## src/rtl/nibble_serial_adder.sv

```systemverilog
// nibble_serial_adder: WIDTH-bit add done one nibble per clock on a single
// shared 4-bit ripple-carry slice, LSB nibble first, under a start/done
// handshake.
// Optional feature macro: NSA_SUBTRACT_EN (adds the `sub` port for a - b).

module nibble_serial_adder #(
  parameter int WIDTH = 16
) (
  input  logic             clk,
  input  logic             rst,
  input  logic             start,
  input  logic [WIDTH-1:0] a,
  input  logic [WIDTH-1:0] b,
  input  logic             carry_start,
`ifdef NSA_SUBTRACT_EN
  input  logic             sub,
`endif
  output logic             busy,
  output logic             done,
  output logic [WIDTH-1:0] sum,
  output logic             carry
);

  localparam int NIB = WIDTH / 4;
  localparam int IW  = (NIB > 1) ? $clog2(NIB) : 1;

  generate
    if ((WIDTH % 4) != 0 || WIDTH < 4) begin : g_bad_width
      $error("nibble_serial_adder: WIDTH must be a multiple of 4 and >= 4");
    end
  endgenerate

  typedef enum logic [1:0] {
    S_IDLE = 2'd0,
    S_RUN  = 2'd1,
    S_DONE = 2'd2
  } state_t;

  state_t           state_q, state_d;
  logic [WIDTH-1:0] a_q, a_d;
  logic [WIDTH-1:0] b_q, b_d;
  logic [WIDTH-1:0] work_q, work_d;
  logic             c_q, c_d;
  logic [IW-1:0]    idx_q, idx_d;
  logic [WIDTH-1:0] sum_q, sum_d;
  logic             carry_q, carry_d;

  logic [3:0]       a_nibs [NIB];
  logic [3:0]       b_nibs [NIB];
  logic [3:0]       nib_a, nib_b, nib_sum;
  logic             nib_cout;
  logic             last_nib;

  // Split the latched operands into nibbles so the slice input is a plain mux.
  genvar gi;
  generate
    for (gi = 0; gi < NIB; gi++) begin : g_nib
      assign a_nibs[gi] = a_q[4*gi +: 4];
      assign b_nibs[gi] = b_q[4*gi +: 4];
    end
  endgenerate

  assign nib_a    = a_nibs[idx_q];
  assign nib_b    = b_nibs[idx_q];
  assign last_nib = (idx_q == IW'(NIB - 1));

  // The one and only adder slice, time-shared across all nibbles.
  rca_4bit u_rca (
    .a    (nib_a),
    .b    (nib_b),
    .cin  (c_q),
    .s    (nib_sum),
    .cout (nib_cout)
  );

  // State register plus all datapath registers; reset aborts any operation.
  always_ff @(posedge clk or posedge rst) begin
    if (rst) begin
      state_q <= S_IDLE;
      a_q     <= '0;
      b_q     <= '0;
      work_q  <= '0;
      c_q     <= 1'b0;
      idx_q   <= '0;
      sum_q   <= '0;
      carry_q <= 1'b0;
    end else begin
      state_q <= state_d;
      a_q     <= a_d;
      b_q     <= b_d;
      work_q  <= work_d;
      c_q     <= c_d;
      idx_q   <= idx_d;
      sum_q   <= sum_d;
      carry_q <= carry_d;
    end
  end

  // Next-state logic: IDLE -> RUN on start, RUN until last nibble, one DONE cycle.
  always_comb begin
    state_d = state_q;
    case (state_q)
      S_IDLE:  if (start) state_d = S_RUN;
      S_RUN:   if (last_nib) state_d = S_DONE;
      S_DONE:  state_d = S_IDLE;
      default: state_d = S_IDLE;
    endcase
  end

  // Datapath next values: operand capture in IDLE, one nibble per RUN cycle.
  always_comb begin
    a_d     = a_q;
    b_d     = b_q;
    work_d  = work_q;
    c_d     = c_q;
    idx_d   = idx_q;
    sum_d   = sum_q;
    carry_d = carry_q;
    case (state_q)
      S_IDLE: begin
        if (start) begin
          a_d   = a;
          b_d   = b;
          c_d   = carry_start;
          idx_d = '0;
`ifdef NSA_SUBTRACT_EN
          // Two's-complement subtract: a + ~b + 1, so carry=1 means no borrow.
          if (sub) begin
            b_d = ~b;
            c_d = 1'b1;
          end
`endif
        end
      end
      S_RUN: begin
        for (int i = 0; i < NIB; i++) begin
          if (idx_q == IW'(i)) work_d[4*i +: 4] = nib_sum;
        end
        c_d = nib_cout;
        if (last_nib) begin
          // On the last nibble work_d already holds every finished nibble.
          sum_d   = work_d;
          carry_d = nib_cout;
        end else begin
          idx_d = idx_q + IW'(1);
        end
      end
      default: ;
    endcase
  end

  // Outputs: handshake decoded from state, results straight from registers.
  always_comb begin
    busy  = (state_q == S_RUN) || (state_q == S_DONE);
    done  = (state_q == S_DONE);
    sum   = sum_q;
    carry = carry_q;
  end

endmodule

// rca_4bit: plain 4-bit ripple-carry adder slice.
module rca_4bit (
  input  logic [3:0] a,
  input  logic [3:0] b,
  input  logic       cin,
  output logic [3:0] s,
  output logic       cout
);

  logic [4:0] c;

  assign c[0] = cin;

  genvar gi;
  generate
    for (gi = 0; gi < 4; gi++) begin : g_fa
      assign s[gi]   = a[gi] ^ b[gi] ^ c[gi];
      assign c[gi+1] = (a[gi] & b[gi]) | (c[gi] & (a[gi] ^ b[gi]));
    end
  endgenerate

  assign cout = c[4];

endmodule
```

## config.mk

```make
export PLATFORM = ihp-sg13g2
export DESIGN_NAME = nibble_serial_adder
export DESIGN_NICKNAME = d
export VERILOG_FILES = /design/src/rtl/nibble_serial_adder.sv
export SDC_FILE = /design/constraint.sdc
export NUM_CORES = 1
export LEC_CHECK = 0
export BUFFER_PORTS_ARGS = -buffer_cell sg13g2_buf_2
export CAP_MARGIN = 15
export CORE_UTILIZATION = 55
export DETAILED_ROUTE_END_ITERATION = 8
export PLACE_DENSITY = 0.81
export SLEW_MARGIN = 30
export SYNTH_ARGS = -nofsm -noshare
export SYNTH_HDL_FRONTEND = slang
export SYNTH_SLANG_ARGS = --single-unit
```

## constraint.sdc

```tcl
create_clock -name clk -period 2.1 [get_ports clk]
set_clock_uncertainty 0.2 [all_clocks]
set_input_delay 0 -clock clk [delete_from_list [all_inputs] [get_ports clk]]
set_output_delay 0 -clock clk [all_outputs]
set_load 0.05 [all_outputs]
```

After elaboration in Yosys (flattened, before gate mapping):

Cells that the tools add are included.

* order comparisons: 1
* reduce and logical (&&, ||, !) cells: 9
* mux-type cells: 18
* bitwise logic cells: 21
* $add $sub $neg: 1
* equality and inequality tests: 8

Operators with widths (number)
* 4-bit two-way mux: 8
* 4-bit binary-select mux with 2-bit select: 2
* 1-bit AND: 8
* 2-bit two-way mux: 4
* 2-bit one-hot mux with 2 select lines: 2
* 2-bit AND reduction: 4
* 1-bit bitwise XOR: 8
* 2-bit equality test (second input constant): 3
* 2-bit inequality test (second input constant): 3
* 2-bit by 1-bit equality test with 1-bit output (second input constant): 2
* 2-bit zero test: 2
* 1-bit OR: 4
* 3-bit greater-or-equal comparator (second input constant): 1
* 2-bit inverter with 3-bit output: 1
* 3-bit AND reduction: 1
* 2-bit by 1-bit adder with 2-bit output (second input constant): 1
* 1-bit one-hot mux with 2 select lines: 1
* 2-bit nonzero test: 1
* 1-bit logical OR: 1
* 1-bit two-way mux: 1

* bits in registers: 70
* input bits: 36
* word-level logic and storage cells: 66
* output and inout port bits: 19

Depth between registers and ports, before layout:

Gate-level depths: netlist (run 1).

* depth in word-level cells: 14
* mapped depth: 8

Modules after synthesis:

From an unflattened synthesis (run 1), not the netlist that was laid out.

* cell total of the unflattened synthesis: 192
* area total of the unflattened synthesis: 5296.2 um^2

By module, submodules not included
* nibble_serial_adder: sequential area each 3233.3 um^2, instances 1, area an instance 5054.9 um^2, cells an instance 170
* rca_4bit: sequential area each 0.0 um^2, instances 1, area an instance 241.3 um^2, cells an instance 22

Worst setup path after synthesis (run 1):

No wires, ideal clock.

* kind: register to register
* start point: register idx_q[0]
* end point: register sum_q[15], in the netlist sum[15]
* path buffers: 1
* data arrival time: 1.256 ns
* clock period less this slack: 1.579 ns
* path slack: 0.521 ns
* required time: 1.777 ns
* setup time: 0.123 ns
* stages on the path, launching flop included: 8
* cell sequence: dfrbpq_1 -> buf_16 -> mux4_1 -> xnor2_1 -> nand2b_1 -> and2_1 -> nand4_1 -> mux2_1

* longest elaborated chain between the ends: 13

Ends and longest elaborated chain
* start, declared: line 44 `logic [IW-1:0] idx_q, idx_d;`
* start signal, assigned: line 93 `idx_q <= idx_d;`
* 2-bit inverter with 3-bit output (not written as such): line 63, 64
* 4-bit binary-select mux with 2-bit select, on equally long branches: line 63, 64
* 4-bit two-way mux, on equally long branches (2 in a row): line 63, 64
* 1-bit bitwise XOR: line 179 `assign c[gi+1] = (a[gi] & b[gi]) | (c[gi] & (a[gi] ^ b[gi]));`
* 1-bit AND: line 179
* 1-bit OR: line 179
* 1-bit AND: line 179
* 1-bit OR: line 179
* 1-bit AND: line 179
* 1-bit OR: line 179
* 1-bit bitwise XOR: line 178 `assign s[gi] = a[gi] ^ b[gi] ^ c[gi];`
* 4-bit two-way mux: line 137 `if (idx_q == IW'(i)) work_d[4*i +: 4] = nib_sum;`
* end signal, assigned: line 94 `sum_q <= sum_d;`
* end, declared: line 45 `logic [WIDTH-1:0] sum_q, sum_d;`

Parallel ways exist; a longest one is shown, timed or not. The select of a mux whose other input is x is not followed.
A chain may end at the register's enable or synchronous reset.

Final worst setup path (run 1):

* start point: register idx_q[0]
* end point: register work_q[7]

* longest elaborated chain between the ends: 13

Ends and longest elaborated chain
* 2-bit inverter with 3-bit output (not written as such): line 63, 64
* 4-bit binary-select mux with 2-bit select, on equally long branches: line 63, 64
* 4-bit two-way mux, on equally long branches (2 in a row): line 63, 64
* 1-bit bitwise XOR: line 179
* 1-bit AND: line 179
* 1-bit OR: line 179
* 1-bit AND: line 179
* 1-bit OR: line 179
* 1-bit AND: line 179
* 1-bit OR: line 179
* 1-bit bitwise XOR: line 178
* 4-bit two-way mux *: line 137
* end signal, assigned: line 91 `work_q <= work_d;`
* end, declared: line 42 `logic [WIDTH-1:0] work_q, work_d;`

Every way passes the cells marked *; elsewhere a longest branch is shown, timed or not. The select of a mux whose other input is x is not followed.

==> results.cfg, run 1 <==
[sta]
setup_viol = 0
slew_violations = 0
max_slew_margin_pct = 83.93
hold_viol = 0
fin_setup_tns_ns = 0
tightest_slew_ns = 0.4030
post-route-min-period_ns = 1.761
fin_crit_sh_pct = 83.88
drv_fanout = 1
rsz0062_at_grt = false
fmaxAchievable_ghz = 0.5677

[final_layout]
area_growth_pct = 31.62
drive_gt1_share_pct = 21.80
diodes = 0
fin_nets = 368
fillCellCount = 349

[critical_path]
cp.arrival_ns = 1.78
crit_path_start_kind = register
cp.required_ns = 2.11
crit_family = multiplexers
crit_buf_inv = 1
slowest_stage = dfrbpq_1
path_cells = buf_8, mux4_1, xnor2_1, nand2b_1, and2_1, nand4_1, mux2_1
cp_slowest_stage_delay_ns = 0.27
critPathCaptureType = register
worst-path-max-fanout = 8
worstSetupPathType = register to register

[placement]
dpl.hpwl_um = 6193
routabilityCongestion = 0.5033
io_buffer_count = 54

[synthesis]
synth_area_leaders = dfrbpq_1, mux2_1, mux4_1
ys_ff_latch = 66
synth-main-ff-cell = dfrbpq_1
synth_top_area_share_pct = 60.78
ys_seq_area_share_pct = 60.78
yosysTopAreaCell = dfrbpq_1
synth_nets = 241
netlist_area_sq_mm = 0.005320
ys_warn_count = 1
synthesis.instances = 205
synth_cell_types = 23
avgSynthCellArea_sq_um = 25.95

[floorplanning]
core_area_sq_mm = 0.009253
die_x_um = 133.4
chipHeight_um = 133.4
dieArea_sq_mm = 0.01778
initial_core_util_pct = 57.49
rows = 25
taps = 0
num_io_pins = 55

[run]
max_cap_viol_count = 0

[detailed_routing]
ant_nets = 0
wl_metal2_um = 5184
wl_metal4_um = 120
num_vias = 1977
wire_per_inst_um = 26.16
drc = 0
wl_metal3_um = 3694
dr.pass1.iters = 4
drtIter0Drc = 125
via_per_inst = 5.747
postRouteWirelength_um = 8999

[grt]
antenna_found_initial = 0
grt_pass1_wl_um = 14100
grt_max_degree = 17
grt_overflow_total = 0
gr-usage-all-layers_pct = 7.457
grt_pass1_vias = 2111

[clocking]
cts_resized = 0
clk_latency_ns = 0.34
cts_buffers = 17
cts_tree = built
cts_sinks = 66
path_clk_slew_ns = 0.03
htree_levels = 4
cts-root-buf = buf_4
cts_hold_buf = 38
post_cts.repair.setup_buffers = 0
clockBufferDepth = 2

[outcome]
outcome = finished, violations left
violations = max-fanout violations

[worst_hold_path]
hold_class = input pin to register
-- state kept, by name, summed over array words and instances (netlist names) --
name,cells
work_q,12
carry,1
a_q,16
sum,16
b_q,16
c_q,1
state_q,2
idx_q,2
-- area by class of cell --
class                           count  area (sq um)  share of cell area [%]
Clock inverter                     14         76.20                   1.088
Multi-Input combinational cell    125          1934                   27.62
Inverter                            6         32.66                  0.4664
Clock buffer                       17         391.9                   5.597
Timing Repair Buffer              116          1334                   19.05
Sequential cell                    66          3233                   46.18
-- layer usage --
| layer | part of all wire (%) | vias up | global-route usage, % |
|---|---|---|---|
| Metal1 | - | 1060 | - |
| Metal2 | 58 | 897 | 20.21 |
| Metal3 | 41 | 20 | 10.71 |
| Metal4 | 1.3 | 0 | 0.1059 |
| Metal5 | 0 | - | 0 |
-- Yosys cell counts, types with 4 or more instances --
cell type,n
a21o_1,4
a21oi_1,6
and2_1,6
buf_1,5
dfrbpq_1,66
inv_1,6
mux2_1,58
mux4_1,8
nand2_1,9
nand3_1,5
nor2_1,7
o21ai_1,4
xnor2_1,7
-- kinds of logic (layout without fill, tap and decap cells) --
group | Yosys count | in the layout | synth area share [%]
muxes | 66 | 66 | 25.51
DFF | 66 | 66 | 60.78
buffers and inverters | 14 | 153 | 2.865
xor gates and xnor gates | 7 | 7 | 1.910
AOI/OAI and AO/OA | 15 | 15 | 2.933
and+or+nand+nor | 37 | 37 | 6.003
-- worst paths after layout --
check	from	to	slack (ns)	depth (start not counted)
worst max-delay path	idx_q[0]	work_q[7]	0.34	7
worst min-delay path	b[3]	b_q[3]	0.02	3
worst max register to register	idx_q[0]	work_q[7]	0.34	7
worst min register to register	carry	carry	0.09	2
max in group asynchronous	rst	a_q[8]	0.97	5
min in group asynchronous	rst	a_q[14]	0.21	3
-- tightest hold or removal path, stage by stage --
cell	delay, ns
dlygate4sd3_1	0.34
buf_2	0.07
mux2_1	0.08
-- cells in the final DEF (no fill, tap or decap) --
master / Yosys / routed
inv_1: 6 / 20
mux4_1: 8 / 8
nand4_1: 2 / 2
or4_1: 1 / 1
a221oi_1: 1 / 1
dlygate4sd3_1: 0 / 41
buf_8: 1 / 17
and2_1: 6 / 6
buf_4: 1 / 1
mux2_1: 58 / 58
nor3_1: 1 / 1
buf_1: 5 / 17
o21ai_1: 4 / 4
nand3_1: 5 / 5
buf_2: 0 / 57
nand2b_1: 2 / 2
or2_1: 3 / 3
a21oi_1: 6 / 6
nor2_1: 7 / 7
and3_1: 1 / 1
dfrbpq_1: 66 / 66
nand2_1: 9 / 9
a21o_1: 4 / 4
xnor2_1: 7 / 7
-- per-stage QoR --
stage	area (sq um)	cells	worst slack (ns)	utilization, %	hold slack [ns]
3_3_place_gp	5864	272	0.3901	63.37	-0.01217
3_5_place_dp	5864	272	0.3479	63.37	-0.01086
6_report	7002	344	0.3386	75.67	0.01541
2_1_floorplan	5320	205	0.5205	-	-0.07081
4_1_cts	6953	341	0.3436	75.14	0.003210
5_1_grt	7002	344	0.2348	75.67	0.0001072
Power of run 1 is left out: the tool's default activity adds up to more than one toggle a clock period on the data nets, which glitch-free logic cannot reach.
==> inputs of run 2 (changes only) <==
--- a/config.mk
+++ b/config.mk
@@ -5,6 +5,7 @@
 export SDC_FILE = /design/constraint.sdc
 export NUM_CORES = 1
 export LEC_CHECK = 0
+export ABC_AREA = 1
 export BUFFER_PORTS_ARGS = -buffer_cell sg13g2_buf_2
 export CAP_MARGIN = 15
 export CORE_UTILIZATION = 55
==> constraint.sdc (replaced) <==
create_clock -name clk -period 1.65 [get_ports clk]
set_clock_uncertainty 0.2 [all_clocks]
set_input_delay 0 -clock clk [delete_from_list [all_inputs] [get_ports clk]]
set_output_delay 0 -clock clk [all_outputs]
set_load 0.05 [all_outputs]
==> run 2 against run 1 <==
Net effect:
- hold slack gained 0.0057 ns
- register-to-register slack lost 0.40 ns
- the run ends with max-fanout violations, negative setup slack unresolved
- wire length grew 23%
- global-route usage grew 1.1 points
- highest routed layer unchanged
- sequential cell count is the same
- worst setup slack lost 0.40 ns
- maximum frequency grew 2.7%
- synthesized cell count grew 52%
- synthesized area grew 4.5%
- largest cell class unchanged
- critical endpoint is now work_q[11]
==> results.cfg, run 2 <==
[synthesis]
synth_cell_types = 25
netlist_area_sq_mm = 0.005561
ys_ff_latch = 66
ys_seq_area_share_pct = 58.14
synth_top_area_share_pct = 58.14
synth_nets = 347
synthTopCellsByCount = dfrbpq_1, nand2_1, mux2_1
synth-main-ff-cell = dfrbpq_1
avgSynthCellArea_sq_um = 17.88
synth_area_leaders = dfrbpq_1, mux2_1, nand2_1
ys_warn_count = 1
yosysTopAreaCell = dfrbpq_1
synthesis.instances = 311
yosysMostFrequentCell = dfrbpq_1

[critical_path]
critPathMostFrequentCell = nand2_2
cp.required_ns = 1.66
path_cells = buf_1, nand2_2, o21ai_1, nor2_2, nand2_2, nand2_2, o21ai_1, buf_1, nand2_2, nand3_1, buf_4, nand3_1, nand3_1, nand2_1
crit_path_start_kind = register
slowest_stage = dfrbpq_2
crit_buf_inv = 3
crit_family = simple AND/OR/NAND/NOR gates
cp_slowest_stage_delay_ns = 0.23
worst-path-max-fanout = 5
critPathCaptureType = register
cp.arrival_ns = 1.72
worstSetupPathType = register to register

[final_layout]
fin_nets = 505
area_growth_pct = 36.74
drive_gt1_share_pct = 22.66
mostFrequentLayoutCell = dfrbpq_1
diodes = 0
fillCellCount = 379
utilization_pct = 77.50
final_cell_mix = dfrbpq_1, buf_2, buf_1, dlygate4sd3_1, nand2_1
stdcell_count = 481

[sta]
slew_violations = 0
rsz0062_at_grt = true
fmaxAchievable_ghz = 0.5831
setup_viol = 8
tightest_slew_ns = 0.2341
fin_crit_sh_pct = 103.9
hold_viol = 0
max_slew_margin_pct = 90.66
drv_fanout = 1
post-route-min-period_ns = 1.715
hold_ws_ns = 0.02115
setup_ws_ns = -0.06498

[clocking]
cts_buffers = 17
htree_levels = 4
cts_sinks = 66
clk_latency_ns = 0.33
cts_tree = built
cts-root-buf = buf_4
clockBufferDepth = 2
path_clk_slew_ns = 0.03

[floorplanning]
num_io_pins = 55
die_x_um = 135.6
dieArea_sq_mm = 0.01838
initial_core_util_pct = 56.68
rows = 26
core_area_sq_mm = 0.009812
chipHeight_um = 135.6
taps = 0

[grt]
gr-usage-all-layers_pct = 8.524
antenna_found_initial = 0
grt_pass1_wl_um = 17250
grt_overflow_total = 0
grt_pass1_vias = 2681
grt_max_degree = 17

[worst_hold_path]
hold_class = input pin to register

[outcome]
violations = max-fanout violations, negative setup slack
outcome = finished, violations left

[placement]
place_inst = 391
dpl.hpwl_um = 7314
io_buffer_count = 54
routabilityCongestion = 0.4913
dp_slack_ns = -0.09508

[detailed_routing]
postRouteWirelength_um = 11110
drtIter0Drc = 177
wire_per_inst_um = 23.10
ant_nets = 0
via_per_inst = 5.605
num_vias = 2696
dr.pass1.iters = 6
drc = 0

[run]
max_cap_viol_count = 0
## run 2: kinds of logic (layout without fill, tap and decap cells)
family,after synthesis,count (layout),share of synthesized area [%]
flops,66,66,58.14
compound gates,55,55,9.263
buf+inv,40,210,5.123
xor+xnor,5,5,1.305
mux,28,28,9.136
simple gates,117,117,17.03
## run 2: final timing paths
kind                           from  depth (start not counted)          to  slack [ns]
setup / recovery           idx_q[1]                         14  work_q[11]       -0.06
hold / removal                b[14]                          3     b_q[14]        0.02
setup reg to reg           idx_q[1]                         14  work_q[11]       -0.06
hold reg to reg              sum[4]                          2      sum[4]        0.09
max in group asynchronous       rst                          5  work_q[11]        0.56
min in group asynchronous       rst                          3      b_q[5]        0.22
## run 2: worst min-delay path, cell delays in order
cell           delay [ns]
dlygate4sd3_1        0.34
buf_2                0.07
mux2_1               0.08
## run 2: area by class of cell
class                   instances  area [sq um]  share of cell area (%)
flip-flops and latches         66          3237                   42.57
multi-input cells             205          2126                   27.96
repair buffers                154          1629                   21.43
clock buffers                  17         391.9                   5.154
inverters                      25         143.3                   1.885
clock inverters                14         76.20                   1.002
## run 2: what timing repair did
item / 4_1_cts / 5_1_grt
setup buffers: 4 / 15
hold buffers: 41 / 0
hold endpoints to repair: 36 / 0
pin swaps: 1 / 13
endpoints found under the setup margin: 20 / 24
gates resized for setup: 6 / 20
## run 2: metal layers
layer   GRT usage [%]  wire [um]  vias up
Metal1              -          -     1420
Metal2          23.17       6415     1236
Metal3          12.21       4521       40
Metal4              0        172        0
Metal5              0          0        -
## run 2: per-stage QoR
step / instance area (sq um) / TNS, ns
after floorplan: 5561 / 0
after global routing: 7604 / -2.357
after detailed placement: 6216 / -0.9029
after global placement: 6216 / -0.1038
after CTS: 7414 / 0
final: 7604 / -0.2781
Power of run 2 is left out for the same reason.
==> inputs of run 3 (changes only) <==
--- a/config.mk
+++ b/config.mk
@@ -11,6 +11,7 @@
 export CORE_UTILIZATION = 55
 export DETAILED_ROUTE_END_ITERATION = 8
 export PLACE_DENSITY = 0.81
+export REMOVE_ABC_BUFFERS = 1
 export SLEW_MARGIN = 30
 export SYNTH_ARGS = -nofsm -noshare
 export SYNTH_HDL_FRONTEND = slang
==> run 3 against run 2 <==
Net effect:
- the run still ends with max-fanout violations, negative setup slack unresolved
- non-clock buffer count rose by 9
- global-route usage rose by 0.11 points
- clock-buffer cell count unchanged
==> results.cfg, run 3 (synthesized netlist as in run 2, its figures left out) <==
[sta]
drv_fanout = 1
rsz0062_at_grt = true
fmaxAchievable_ghz = 0.5791
post-route-min-period_ns = 1.727
fin_crit_sh_pct = 104.7
slew_violations = 0
max_slew_margin_pct = 90.76
hold_ws_ns = 0.01469
fin_setup_tns_ns = -0.2244
setup_ws_ns = -0.07691
tightest_slew_ns = 0.2317
hold_viol = 0
setup_viol = 10

[placement]
dpl.hpwl_um = 7564
placed_area_sq_mm = 0.006249
io_buffer_count = 54
routabilityCongestion = 0.4914

[critical_path]
reg2reg_to = sum[6]
cp.depth = 12
critPathCaptureType = register
slowest_stage = dfrbpq_2
worstSetupPathType = register to register
crit_path_start_kind = register
cp.arrival_ns = 1.72
cp_slowest_stage_delay_ns = 0.23
cp.required_ns = 1.64
startpoint = idx_q[0]
worst-path-max-fanout = 6
critPathMostFrequentCell = o21ai_1
setup.worst_path.end = sum[6]
reg2regPathDepth = 12
rr_startpoint = idx_q[0]
r2r_slack_ns = -0.08
crit_family = compound AO/OA/AOI/OAI gates
path_cells = buf_1, nand2_2, buf_2, o21ai_1, nor2_1, nand2_1, nand2_2, o21ai_1, xor2_1, buf_1, a21oi_2, o21ai_1
crit_buf_inv = 3

[detailed_routing]
wl_metal4_um = 432
drc = 0
ant_nets = 0
drtIter0Drc = 161
postRouteWirelength_um = 10830
dr.pass1.iters = 4
via_per_inst = 5.469
wl_metal2_um = 5992
wire_per_inst_um = 22.09
wl_metal3_um = 4398
num_vias = 2680

[clocking]
cts_tree = built
clockBufferDepth = 2
path_clk_slew_ns = 0.03
cts-root-buf = buf_4
htree_levels = 4
clk_latency_ns = 0.33
cts_sinks = 66
cts_buffers = 17

[floorplanning]
num_io_pins = 55
chipHeight_um = 135.6
core_area_sq_mm = 0.009812
die_x_um = 135.6
taps = 0
initial_core_util_pct = 56.68
rows = 26
dieArea_sq_mm = 0.01838

[run]
max_cap_viol_count = 0

[final_layout]
final_area_sq_mm = 0.007718
area_growth_pct = 38.79
fillCellCount = 388
mostFrequentLayoutCell = dfrbpq_1
final_cell_mix = dfrbpq_1, buf_2, dlygate4sd3_1, buf_1, nand2_1
utilization_pct = 78.66
drive_gt1_share_pct = 20.20
fin_nets = 514
diodes = 0

[worst_hold_path]
hold_class = input pin to register

[outcome]
violations = max-fanout violations, negative setup slack
outcome = finished, violations left

[grt]
gr-usage-all-layers_pct = 8.636
grt_max_degree = 17
grt_overflow_total = 0
grt_pass1_wl_um = 17220
antenna_found_initial = 0
grt_pass1_vias = 2731
## run 3: worst reg2reg max path, stage by stage, from the launching register on
cell,delay [ns]
dfrbpq_2,0.23
buf_1,0.09
nand2_2,0.07
buf_2,0.09
o21ai_1,0.08
nor2_1,0.05
nand2_1,0.05
nand2_2,0.06
o21ai_1,0.16
xor2_1,0.20
buf_1,0.11
a21oi_2,0.07
o21ai_1,0.13
## run 3: per-layer routing
layer / part of all wire, % / track usage, %
Metal3: 41 / 12.25
Metal5: 0.028 / 0
Metal4: 4.0 / 0
Metal2: 55 / 23.64
## run 3: through the flow
step                std cells  setup slack [ns]
finish                    490          -0.07691
detailed placement        392          -0.08139
floorplan                 296           -0.8423
CTS                       478          -0.04400
global route              490           -0.1909
global placement          392           0.01817
## run 3: area by class of cell
cell class / count / area [sq um] / share of cell area [%]
timing repair buffer: 163 / 1780 / 23.06
clock inverter: 14 / 76.20 / 0.9873
inverter: 25 / 141.5 / 1.834
sequential: 66 / 3237 / 41.94
multi-input combinational: 205 / 2092 / 27.10
clock buffer: 17 / 391.9 / 5.078
## run 3: worst min path at each step
stage | start | endpoint | slack [ns] | depth (start not counted)
finish | a[0] | a_q[0] | 0.01 | 3
global route | a[0] | a_q[0] | 0.0001 | 3
global placement | b[13] | b_q[13] | -0.03 | 3
CTS | a[0] | a_q[0] | 0.0002 | 3
floorplan | a[13] | a_q[13] | -0.10 | 2
detailed placement | b[13] | b_q[13] | -0.03 | 3
## run 3: timing repair
item | 4_1_cts | 5_1_grt
endpoints found under the hold margin | 40 | 3
setup endpoints to repair | 18 | 21
pin swaps | 9 | 4
gates resized for setup | 14 | 2
hold buffers | 47 | 3
setup buffers | 8 | 9
Power of run 3 is left out for the same reason.
